==> src/rtl/seg_scan_ctrl_pkg.sv <==
// seg_scan_ctrl_pkg: shared scan state encoding and active-low segment constants.
package seg_scan_ctrl_pkg;
   typedef enum logic [1:0] {ST_IDLE, ST_GUARD, ST_ON} state_t;
   localparam logic [6:0] SEG_BLANK = 7'h7F;
   localparam logic [15:0][6:0] GLYPH = {
      7'h0E, 7'h06, 7'h21, 7'h46, 7'h03, 7'h08, 7'h10, 7'h00,
      7'h78, 7'h02, 7'h12, 7'h19, 7'h30, 7'h24, 7'h79, 7'h40
   };
endpackage

==> src/rtl/seg_scan_ctrl_decode.sv <==
// hex_seg_decode: combinational hex nibble to active-low {g,f,e,d,c,b,a} glyph.
module hex_seg_decode
   import seg_scan_ctrl_pkg::*;
(
   input  logic [3:0] hex,
   output logic [6:0] seg
);
   assign seg = GLYPH[hex];
endmodule

==> src/rtl/seg_scan_ctrl.sv <==
// seg_scan_ctrl: time-multiplexed seven-segment scanner with tear-free updates,
// inter-digit guard blanking and optional leading-zero suppression.
module seg_scan_ctrl
   import seg_scan_ctrl_pkg::*;
#(
   parameter int NUM_DIGITS = 4,
   parameter int DIV        = 50000,
   parameter int GUARD      = 2
) (
   input  logic                    clk,
   input  logic                    rst_n,
   input  logic                    en,
   input  logic                    upd_valid,
   input  logic [4*NUM_DIGITS-1:0] upd_data,
   input  logic [NUM_DIGITS-1:0]   upd_dp,
   output logic                    upd_ready,
   input  logic                    lz_blank,
   output logic [NUM_DIGITS-1:0]   digit_an,
   output logic [6:0]              seg,
   output logic                    dp,
   output logic                    frame_done
);
   localparam int IW = $clog2(NUM_DIGITS);
   localparam int PW = $clog2((DIV > GUARD ? DIV : GUARD) + 1);
   state_t                  state;
   logic [IW-1:0]           idx;
   logic [PW-1:0]           presc;
   logic [4*NUM_DIGITS-1:0] disp, pend;
   logic [NUM_DIGITS-1:0]   disp_dp, pend_dp;
   logic                    pend_full;
   logic [NUM_DIGITS:0]     zero_hi;
   logic [6:0]              glyph;
   logic                    on, last_on, last_digit, xfer, swap, lz_hide;
   assign on         = state == ST_ON;
   assign last_on    = on && presc == PW'(DIV - 1);
   assign last_digit = idx == IW'(NUM_DIGITS - 1);
   assign frame_done = en & last_on & last_digit;
   assign upd_ready  = ~pend_full;
   assign xfer       = upd_valid & ~pend_full;
   assign swap       = pend_full & ((state == ST_IDLE) | frame_done);
   // zero_hi[i]: nibble i and every more-significant nibble are zero
   always_comb begin
      zero_hi = '0;
      zero_hi[NUM_DIGITS] = 1'b1;
      for (int i = NUM_DIGITS - 1; i >= 0; i--)
         zero_hi[i] = zero_hi[i+1] & (disp[4*i +: 4] == 4'd0);
   end
   assign lz_hide = lz_blank && idx != '0 && zero_hi[idx];
   hex_seg_decode u_dec (.hex(disp[{idx, 2'b00} +: 4]), .seg(glyph));
   assign digit_an = on ? ~(NUM_DIGITS'(1) << idx) : '1;
   assign seg      = on && !lz_hide ? glyph : SEG_BLANK;
   assign dp       = on ? ~disp_dp[idx] : 1'b1;
   always_ff @(posedge clk or negedge rst_n)
      if (!rst_n) begin
         state     <= ST_IDLE;
         idx       <= '0;
         presc     <= '0;
         disp      <= '0;
         disp_dp   <= '0;
         pend      <= '0;
         pend_dp   <= '0;
         pend_full <= 1'b0;
      end else begin
         if (xfer) begin
            pend    <= upd_data;
            pend_dp <= upd_dp;
         end
         if (swap) begin
            disp    <= pend;
            disp_dp <= pend_dp;
         end
         pend_full <= xfer | (pend_full & ~swap);
         if (!en) begin
            state <= ST_IDLE;
            idx   <= '0;
            presc <= '0;
         end else case (state)
            ST_IDLE: begin
               idx   <= '0;
               presc <= '0;
               state <= GUARD == 0 ? ST_ON : ST_GUARD;
            end
            ST_GUARD:
               if (presc == PW'(GUARD - 1)) begin
                  presc <= '0;
                  state <= ST_ON;
               end else presc <= presc + PW'(1);
            ST_ON:
               if (last_on) begin
                  presc <= '0;
                  idx   <= last_digit ? '0 : idx + IW'(1);
                  state <= GUARD == 0 ? ST_ON : ST_GUARD;
               end else presc <= presc + PW'(1);
            default: state <= ST_IDLE;
         endcase
      end
endmodule

==> config.mk <==
export PLATFORM = asap7
export DESIGN_NAME = seg_scan_ctrl
export DESIGN_NICKNAME = d
export VERILOG_FILES = /design/src/rtl/seg_scan_ctrl_pkg.sv /design/src/rtl/seg_scan_ctrl_decode.sv /design/src/rtl/seg_scan_ctrl.sv
export SDC_FILE = /design/constraint.sdc
export NUM_CORES = 1
export LEC_CHECK = 0
export BUFFER_PORTS_ARGS = -buffer_cell BUFx2_ASAP7_75t_R
export CAP_MARGIN = 25
export CORE_UTILIZATION = 24
export CORNER = WC
export CTS_BUF_LIST = BUFx4_ASAP7_75t_R BUFx8_ASAP7_75t_R
export CTS_CLUSTER_SIZE = 8
export DETAILED_ROUTE_END_ITERATION = 8
export GPL_TIMING_DRIVEN = 0
export SLEW_MARGIN = 25
export SYNTH_ARGS = -nofsm -noshare
export SYNTH_HDL_FRONTEND = slang
export SYNTH_SLANG_ARGS = --single-unit
==> constraint.sdc <==
# times in ps, capacitances in fF
create_clock -name clk -period 900 [get_ports clk]
set_input_delay 135 -clock clk [delete_from_list [all_inputs] [get_ports clk]]
set_output_delay 135 -clock clk [all_outputs]
set_load 3 [all_outputs]
After elaboration in Yosys (flattened, before gate mapping)
Memories as Yosys holds them, arrays and structs flattened.
Cells that the tools add are included.
{"block": "totals", "register_bits": 61, "latchBits": 0, "ramBits": 0, "romBits": 112, "in_bits": 25, "output_inout_bits": 14, "elab_cells": 72, "mem_count": 1}
{"block": "op_classes", "add_sub_neg": 2, "mul": 0, "div": 0, "n_lt_le_gt_ge": 3, "eq_ne": 9, "shift": 2, "n_mux": 20, "n_bitwise": 14, "reduce_logical": 13}
{"memory": "(no name shown)", "words": 16, "word_bits": 7, "rd": 1, "rd_ports_with_merged_regs": 0, "wr": 0, "line": "seg_scan_ctrl_decode.sv:8", "text": "assign seg = GLYPH[hex];"}
{"cell": "two-way mux 16 bit", "count": 3}
{"cell": "case mux 16 bit (3 select lines)", "count": 1}
{"cell": "adder 16 x 1 -> 16 bit (second input constant)", "count": 1}
{"cell": "== test 16 x 1 -> 1 bit (second input constant)", "count": 1}
{"cell": "== test 16 bit (second input constant)", "count": 1}
{"cell": "zero test 4 bit", "count": 4}
{"cell": "indexed part select 16 x 5 -> 4 bit", "count": 1}
{"cell": "two-way mux 7 bit", "count": 2}
{"cell": "two-way mux 2 bit", "count": 6}
{"cell": "bitwise AND 1 bit", "count": 8}
{"cell": "case mux 2 bit (3 select lines)", "count": 1}
{"cell": "less-than comparator 4 x 5 -> 1 bit (second input constant)", "count": 1}
{"cell": "binary-select mux 1 bit (select 2 bit)", "count": 2}
{"cell": "== test 2 bit (second input constant)", "count": 2}
{"cell": "logical AND 1 bit", "count": 4}
{"cell": "less-than comparator 2 x 4 -> 1 bit (second input constant)", "count": 1}
{"cell": "two-way mux 4 bit", "count": 1}
{"cell": "!= test 4 x 1 -> 1 bit (second input constant)", "count": 1}
{"cell": "inverter 4 bit", "count": 1}
{"cell": "case mux 2 bit (2 select lines)", "count": 1}
{"cell": "AND reduction 2 bit", "count": 2}
{"cell": "<< shifter 1 x 2 -> 4 bit (first input constant)", "count": 1}
{"cell": "less-than comparator 2 x 3 -> 1 bit (second input constant)", "count": 1}
{"cell": "two-way mux 1 bit", "count": 3}
{"cell": "10 further kinds", "count": 13}

Logic depth before layout (Yosys ltp)
Gate-level depths: netlist of run 1.
{"block": "logic_depth", "ltp_word": 10, "ltp_mapped": 8, "mapped_depth_nobuf": 5}

Modules after synthesis
From an unflattened synthesis of run 1, not the netlist that was laid out.
{"block": "unflattened", "hier_cells": 335, "hier_area_um2": 48.974}
{"module": "seg_scan_ctrl", "instances": 1, "cells_per_inst": 304, "area_each_um2": 45.971, "seq_area_each_um2": 23.124}
{"module": "hex_seg_decode", "instances": 1, "cells_per_inst": 31, "area_each_um2": 3.003, "seq_area_each_um2": 0.000}

Worst setup path after synthesis of run 1
Ideal clock, no wire load.
{"block": "synth_timing", "path_kind": "register to output", "startpoint": "reg idx[1]", "endpoint": "out seg[3]", "arrival_ps": 403.4, "t_required_ps": 765.0, "path_slack_ps": 361.6, "stages_incl_launch_ff": 7, "n_path_buf": 1, "path_cell_list": "DFFASRHQNx1 INVx1 BUFx2 AO211x2 OA211x2 AND3x1 OR5x1"}
{"block": "synth_via", "elab_chain_len": 6, "word_cells_on_any_way": 11, "cone_classes": "shift (1); mux (4); reduce/logical (5); memory (1)"}
{"element": "start: declaration", "line": "seg_scan_ctrl.sv:26", "text": "logic [IW-1:0] idx;"}
{"element": "start signal: assignment", "line": "seg_scan_ctrl.sv:91", "text": "idx <= last_digit ? '0 : idx + IW'(1);"}
{"element": "branches (longest 5 deep; another with memory read (16 x 7 bit))"}
{"element": "two-way mux 7 bit (*)", "line": "seg_scan_ctrl.sv:51", "text": "assign seg = on && !lz_hide ? glyph : SEG_BLANK;"}
{"element": "end: declaration", "line": "seg_scan_ctrl.sv:19", "text": "output logic [6:0] seg,"}
Every way passes the cells marked *. The select of a mux whose other input is x is not followed.

Worst setup path after layout of run 1
Same ends and word-level chain as after synthesis.

==> results of run 1 <==
==> how the worst min path moves through the flow <==
stage                           start                     end  slack [ps]  cells past startpoint
2_1_floorplan     disp[1]$_DFFE_PN0P_     disp[1]$_DFFE_PN0P_          79                      1
3_3_place_gp      disp[1]$_DFFE_PN0P_     disp[1]$_DFFE_PN0P_          84                      1
3_5_place_dp   disp_dp[0]$_DFFE_PN0P_  disp_dp[0]$_DFFE_PN0P_          85                      1
4_1_cts                         rst_n    presc[7]$_DFFE_PN0P_          48                      1
5_1_grt                         rst_n      idx[1]$_DFFE_PN0P_          44                      1
6_report                        rst_n    presc[4]$_DFFE_PN0P_          50                      1
==> final cells by class <==
cell class                      instances  area share, %
Clock buffer                           12           2.22
Sequential cell                        61           37.5
Buffer                                 24           3.76
Inverter                               19           1.37
Clock inverter                          4          0.426
Tie cell                               61           4.33
Multi-Input combinational cell        229           40.0
Tap cell                              106           5.02
Timing Repair Buffer                   39           5.37
==> sequential cells by signal (all words and copies together) (netlist names) <==
name       flops
pend          16
disp_dp        4
idx            2
presc         16
pend_full      1
state          2
pend_dp        4
disp          16
==> cells by family (layout without fill, tap and decap cells) <==
family | count (synthesis) | count (layout) | synth area share (%)
other | 1 | 61 | 0.0858
adders and majority gates | 1 | 1 | 0.258
AOI/OAI and AO/OA | 114 | 114 | 26.9
and+or+nand+nor | 110 | 110 | 19.9
DFF | 61 | 61 | 45.4
xor gates and xnor gates | 4 | 4 | 1.26
buffers and inverters | 43 | 98 | 6.21
==> synth_stat cells (6+ instances only) <==
library cell and n:
AO21x1 26, BUFx3 6, OR3x1 9, AO211x2 7
BUFx2 13, AOI21x1 24, AND4x1 9, AND3x1 16
NOR2x1 25, OA21x2 26, DFFASRHQNx1 61, NAND2x1 20
AND2x2 14, OAI21x1 6, OA211x2 9, INVx1 18
==> stage by stage <==
step / hold slack (ps) / area, sq um / utilization (%)
CTS: 48.3 / 61.6 / 29.6
finish: 50.5 / 61.6 / 29.6
global placement: 84.5 / 59.4 / 28.6
global route: 44.1 / 61.6 / 29.6
floorplan: 79.3 / 53.6 / -
detailed placement: 85.5 / 60.0 / 28.9
==> report_power, final <==
| group | total (uW) | leakage, uW | switching, uW | internal, uW |
|---|---|---|---|---|
| Clock | 45.2 | 0.0266 | 22.7 | 22.5 |
| Combinational | 80.7 | 0.436 | 39.8 | 40.5 |
| Sequential | 99.1 | 0.138 | 18.2 | 80.7 |
==> metal layers <==
layer	vias up	global-route usage [%]	share of wire, %
M2	1942	10.7	43
M6	0	0	0
M3	148	8.26	48
M1	1350	-	-
M5	0	1.91	3.1
M4	28	1.06	6.4
M7	-	0	0
==> critical path, cell delays in order, from the launching register on <==
cell and delay [ps]:
DFFASRHQNx1 97, INVx1 32, BUFx2 57, AO211x2 53
OA211x2 75, AND3x1 31, OR5x1 68, BUFx2 40
==> metrics, run 1 <==
Antenna Cells=0; Post-Synthesis Cells=334; worst setup path start=idx[1]$_DFFE_PN0P_; all-layer global routing usage=4.46%; number of global-route vias before repair=3259; Synth area leader=DFFASRHQNx1; Initial Util=24.5%; share of cells above drive strength 1=33.4%; commonest cells after routing, fill and taps aside=61 x DFFASRHQNx1, 61 x TIEHIx1, 49 x BUFx2, 26 x AO21x1, 26 x OA21x2; worst-margin pin slew=114 ps; multi-input gate area in the final layout=24.6 sq um; Max Freq=1470 MHz; Worst EP arrival=547 ps; first-pass GRT wire length=1620 um; Overall Power=225 uW; CP max FO=10; fin worst setup slack=218 ps; synthesized area=51.0 sq um; via density per instance=6.25; Detailed Place HPWL=757 um; die height=16.6 um; Die ar.=275 sq um; top post-synthesis cells by area=DFFASRHQNx1 45%, AOI21x1 5.5%, OA21x2 5.2%, AO21x1 4.5%, NOR2x1 4.3%; GPL Wtd Cong=0.544; M3 wire length=469 um; Sink Count=61; CTS Hold Bufs=0; Rows=53; Worst Reg-to-Reg Cells=5; ys async rst share=100%; Routed WL=983 um; critical path launch point type=flip-flop; die width=16.6 um; port bufs=37; Hold Crit Class=in -> async; Peak VDD IR=0.000930 V; final non-filler cell total=555; largest net degree at the start of global routing=27; Longest Clk Path Bufs=2; FF+latch count, synth=61; syn_area_per_cell=0.153 sq um; RSZ-0062 raised after global routing=no; FF-to-FF End=presc[14]$_DFFE_PN0P_; Max-cap violations=0; Max Clock Skew=6.31 ps; Layout area overhead=20.9%; DR WL M4=63 um; Distinct cells, synth=39; CTS tree=done; Post-CTS Setup Repair Bufs=0; Final Hold Viols=0; clock root buffer=BUFx4; Worst-path clk slew=32 ps; sequential share of the synthesized area=45.4%; CP Capture Type=primary output; Synth Flop Type=DFFASRHQNx1; fill cell count=955; total CTS buffers=9; grt total ovfl=0; final period utilization=75.8%; # DRC=0; Leak=0.601 uW; M2 Wirelength=419 um; critical path endpoint=seg[3]; FF-to-FF Start=presc[9]$_DFFE_PN0P_; placed cell count=539; Avg WL per Cell=1.77 um; worst setup path category=reg -> out; post-CTS sizing=0; Via Count=3468; fin nets=469; yosys warns=1; pre-CTS setup slack=320 ps; share of the synthesized area in the top cell type=45.4%; Slew Limit Fails=0; Max-slew headroom=64.5%; Pwr Density=3650 nW/um^2; setup TNS=0 ps; Register Area=23.1 sq um; Skew-Pair Late Insertion Delay=91 ps; Worst EP required=765 ps; # setup viols final=0; Initial DRC Count=54; Pre-Repair DR Iteration Count=4; core area=208 sq um; I/O pin cnt=39; H-tree depth=3; status=finished, final reports clean; Final ANT Viol Nets=0; FF-to-FF setup slack=421 ps; minimum clock period after layout=682 ps
(Power assumes the default switching activity.)
==> run 2, diff against run 1 <==
ABC_AREA = 1   (was default)
clock period = 690 ps   (was 900 ps; I/O delays follow)
==> run 2 against run 1 <==
Against the previous run: sequential power grew 39%; final cell count is 14% higher; count of clock-buffer cells in the layout stayed put; combinational power increased to 2.7 times the previous value; worst setup slack got worse by 170 ps; cell area is 10% higher; wire length up 1.1%; first-iteration DRC count fell by 24%; critical path depth rose by 3.
==> metrics, run 2 <==
Detailed Place HPWL=830 um; die height=17.4 um; Synth Flop Type=DFFASRHQNx1; Routed WL=994 um; Layout area overhead=19.2%; fill cell count=1052; fin nets=540; Pre-Repair DR Iteration Count=2; Post-Synthesis Cells=404; commonest cells after routing, fill and taps aside=62 x NOR2x1, 61 x DFFASRHQNx1, 61 x TIEHIx1, 59 x OAI21x1, 53 x NAND2x1; multi-input gate area in the final layout=29.8 sq um; Regs by FF count=disp (16), pend (16), presc (16); Max Freq=1550 MHz; # setup viols final=0; Max-cap violations=0; FF+latch count, synth=61; Initial DRC Count=41; sequential share of the synthesized area=40.6%; first-pass GRT wire length=1670 um; share of cells above drive strength 1=24.8%; CTS tree=done; total CTS buffers=9; Initial Util=24.5%; worst-margin pin slew=143 ps; Skew-Pair Late Insertion Delay=89 ps; fin worst setup slack=44.9 ps; CP Capture Type=primary output; share of the synthesized area in the top cell type=40.6%; Max-slew headroom=55.4%; Synth area leader=DFFASRHQNx1; most common cell after layout, fill and taps aside=NOR2x1; RSZ-0062 raised after global routing=no; top cells by count, synth=62 x NOR2x1, 61 x DFFASRHQNx1, 59 x OAI21x1, 53 x NAND2x1, 43 x INVx1; number of global-route vias before repair=3513; Distinct cells, synth=30; synthesized area=56.9 sq um; Cell Area, Placed=66.2 sq um; I/O pin cnt=39; placed cell count=616; port bufs=38; Worst-path clk slew=32 ps; Avg WL per Cell=1.57 um; GPL Wtd Cong=0.529; Worst EP arrival=542 ps; # DRC=0; final period utilization=93.5%; post-CTS sizing=0; die width=17.4 um; setup TNS=0 ps; Worst EP required=587 ps; yosys warns=1; Hold Crit Class=in -> async; largest net degree at the start of global routing=31; worst setup path category=reg -> out; Pwr Density=6060 nW/um^2; Slew Limit Fails=0; Overall Power=411 uW; via density per instance=5.56; Peak VDD IR=0.00148 V; syn_area_per_cell=0.141 sq um; grt total ovfl=0; clock root buffer=BUFx4; all-layer global routing usage=4.25%; finished layout cell area=67.8 sq um; Max Clock Skew=6.59 ps; Longest Clk Path Bufs=2; Via Count=3517; Register Area=23.1 sq um; critical path launch point type=flip-flop; Leak=0.652 uW; minimum clock period after layout=645 ps; status=finished, final reports clean; Final Hold Viols=0; top post-synthesis cells by area=DFFASRHQNx1 41%, OAI21x1 12%, NOR2x1 9.5%, NAND2x1 8.1%, AO21x1 4.5%; Sink Count=61; CP max FO=6; Antenna Cells=0; Final ANT Viol Nets=0; pre-CTS setup slack=139 ps; Die ar.=303 sq um; core area=232 sq um; ys async rst share=100%; Rows=56; final non-filler cell total=632; Post-CTS Setup Repair Bufs=0; count leader, synth=NOR2x1; CTS Hold Bufs=0; H-tree depth=3
## run 2: cell types whose count changed in the layout (fill, tap and decap cells not counted), sizes merged, moves of 7 or more
cell and change:
OA21 -25, OA211 -9, NAND2 +42, OAI21 +53, AO211 -7, BUF -9
OR3 -7, AND4 -10, NOR2 +47, INV +31, AOI21 -11
## run 2: path summary, 6_finish.rpt
kind	start	to	slack, ps	depth (start not counted)
worst min register to register	pend_dp[3]$_DFFE_PN0P_	disp_dp[3]$_DFFE_PN0P_	82	1
worst min-delay path	rst_n	presc[5]$_DFFE_PN0P_	18	1
max in group asynchronous	rst_n	disp[3]$_DFFE_PN0P_	548	3
worst max-delay path	idx[0]$_DFFE_PN0P_	seg[3]	45	10
worst max register to register	presc[4]$_DFFE_PN0P_	presc[12]$_DFFE_PN0P_	261	7
min in group clk	upd_data[8]	pend[8]$_DFFE_PN0P_	41	2
## run 2: where the power goes
| part | internal, uW | switching, uW |
|---|---|---|
| registers | 111 | 27.0 |
| logic | 83.6 | 131 |
| clock network | 29.3 | 28.6 |
## run 2: metal layers
layer / wire length, um / GRT usage (%) / share of wire, %
M6: 0 / 0 / 0
M2: 395 / 9.23 / 40
M3: 520 / 8.92 / 52
M7: 0 / 0 / 0
M4: 46 / 0.944 / 4.6
M5: 31 / 1.55 / 3.1
## run 2: logic make-up after synthesis
kind of cell / share of synthesized area, %
AOI/OAI and AO/OA: 19.9
xor gates and xnor gates: 0.589
buffers and inverters: 6.89
DFF: 40.6
other: 0.0768
and+or+nand+nor: 32.0
## run 2: critical path, stage by stage (launching register included)
cell and delay (ps):
DFFASRHQNx1 146, INVx4 38, NOR2x1 38, NAND2x1 23
OAI21x1 23, INVx1 31, NAND2x2 37, AOI21x1 26
NAND2x1 35, NAND2x2 16, BUFx2 38
## run 2: layout make-up
cell class | count | area share [%]
clock buffer | 12 | 2.02
tie | 61 | 3.93
clock inverter | 4 | 0.387
buffer | 14 | 2.26
timing repair buffer | 40 | 4.99
inverter | 50 | 3.53
tap | 112 | 4.82
multi-input combinational | 278 | 44.0
sequential | 61 | 34.1
## run 2: through the flow
step	hold WS [ps]	utilization, %
6_report	17.7	29.3
5_1_grt	13.8	29.3
4_1_cts	15.7	29.3
3_5_place_dp	85.1	28.5
3_3_place_gp	84.5	28.3
2_1_floorplan	75.3	-
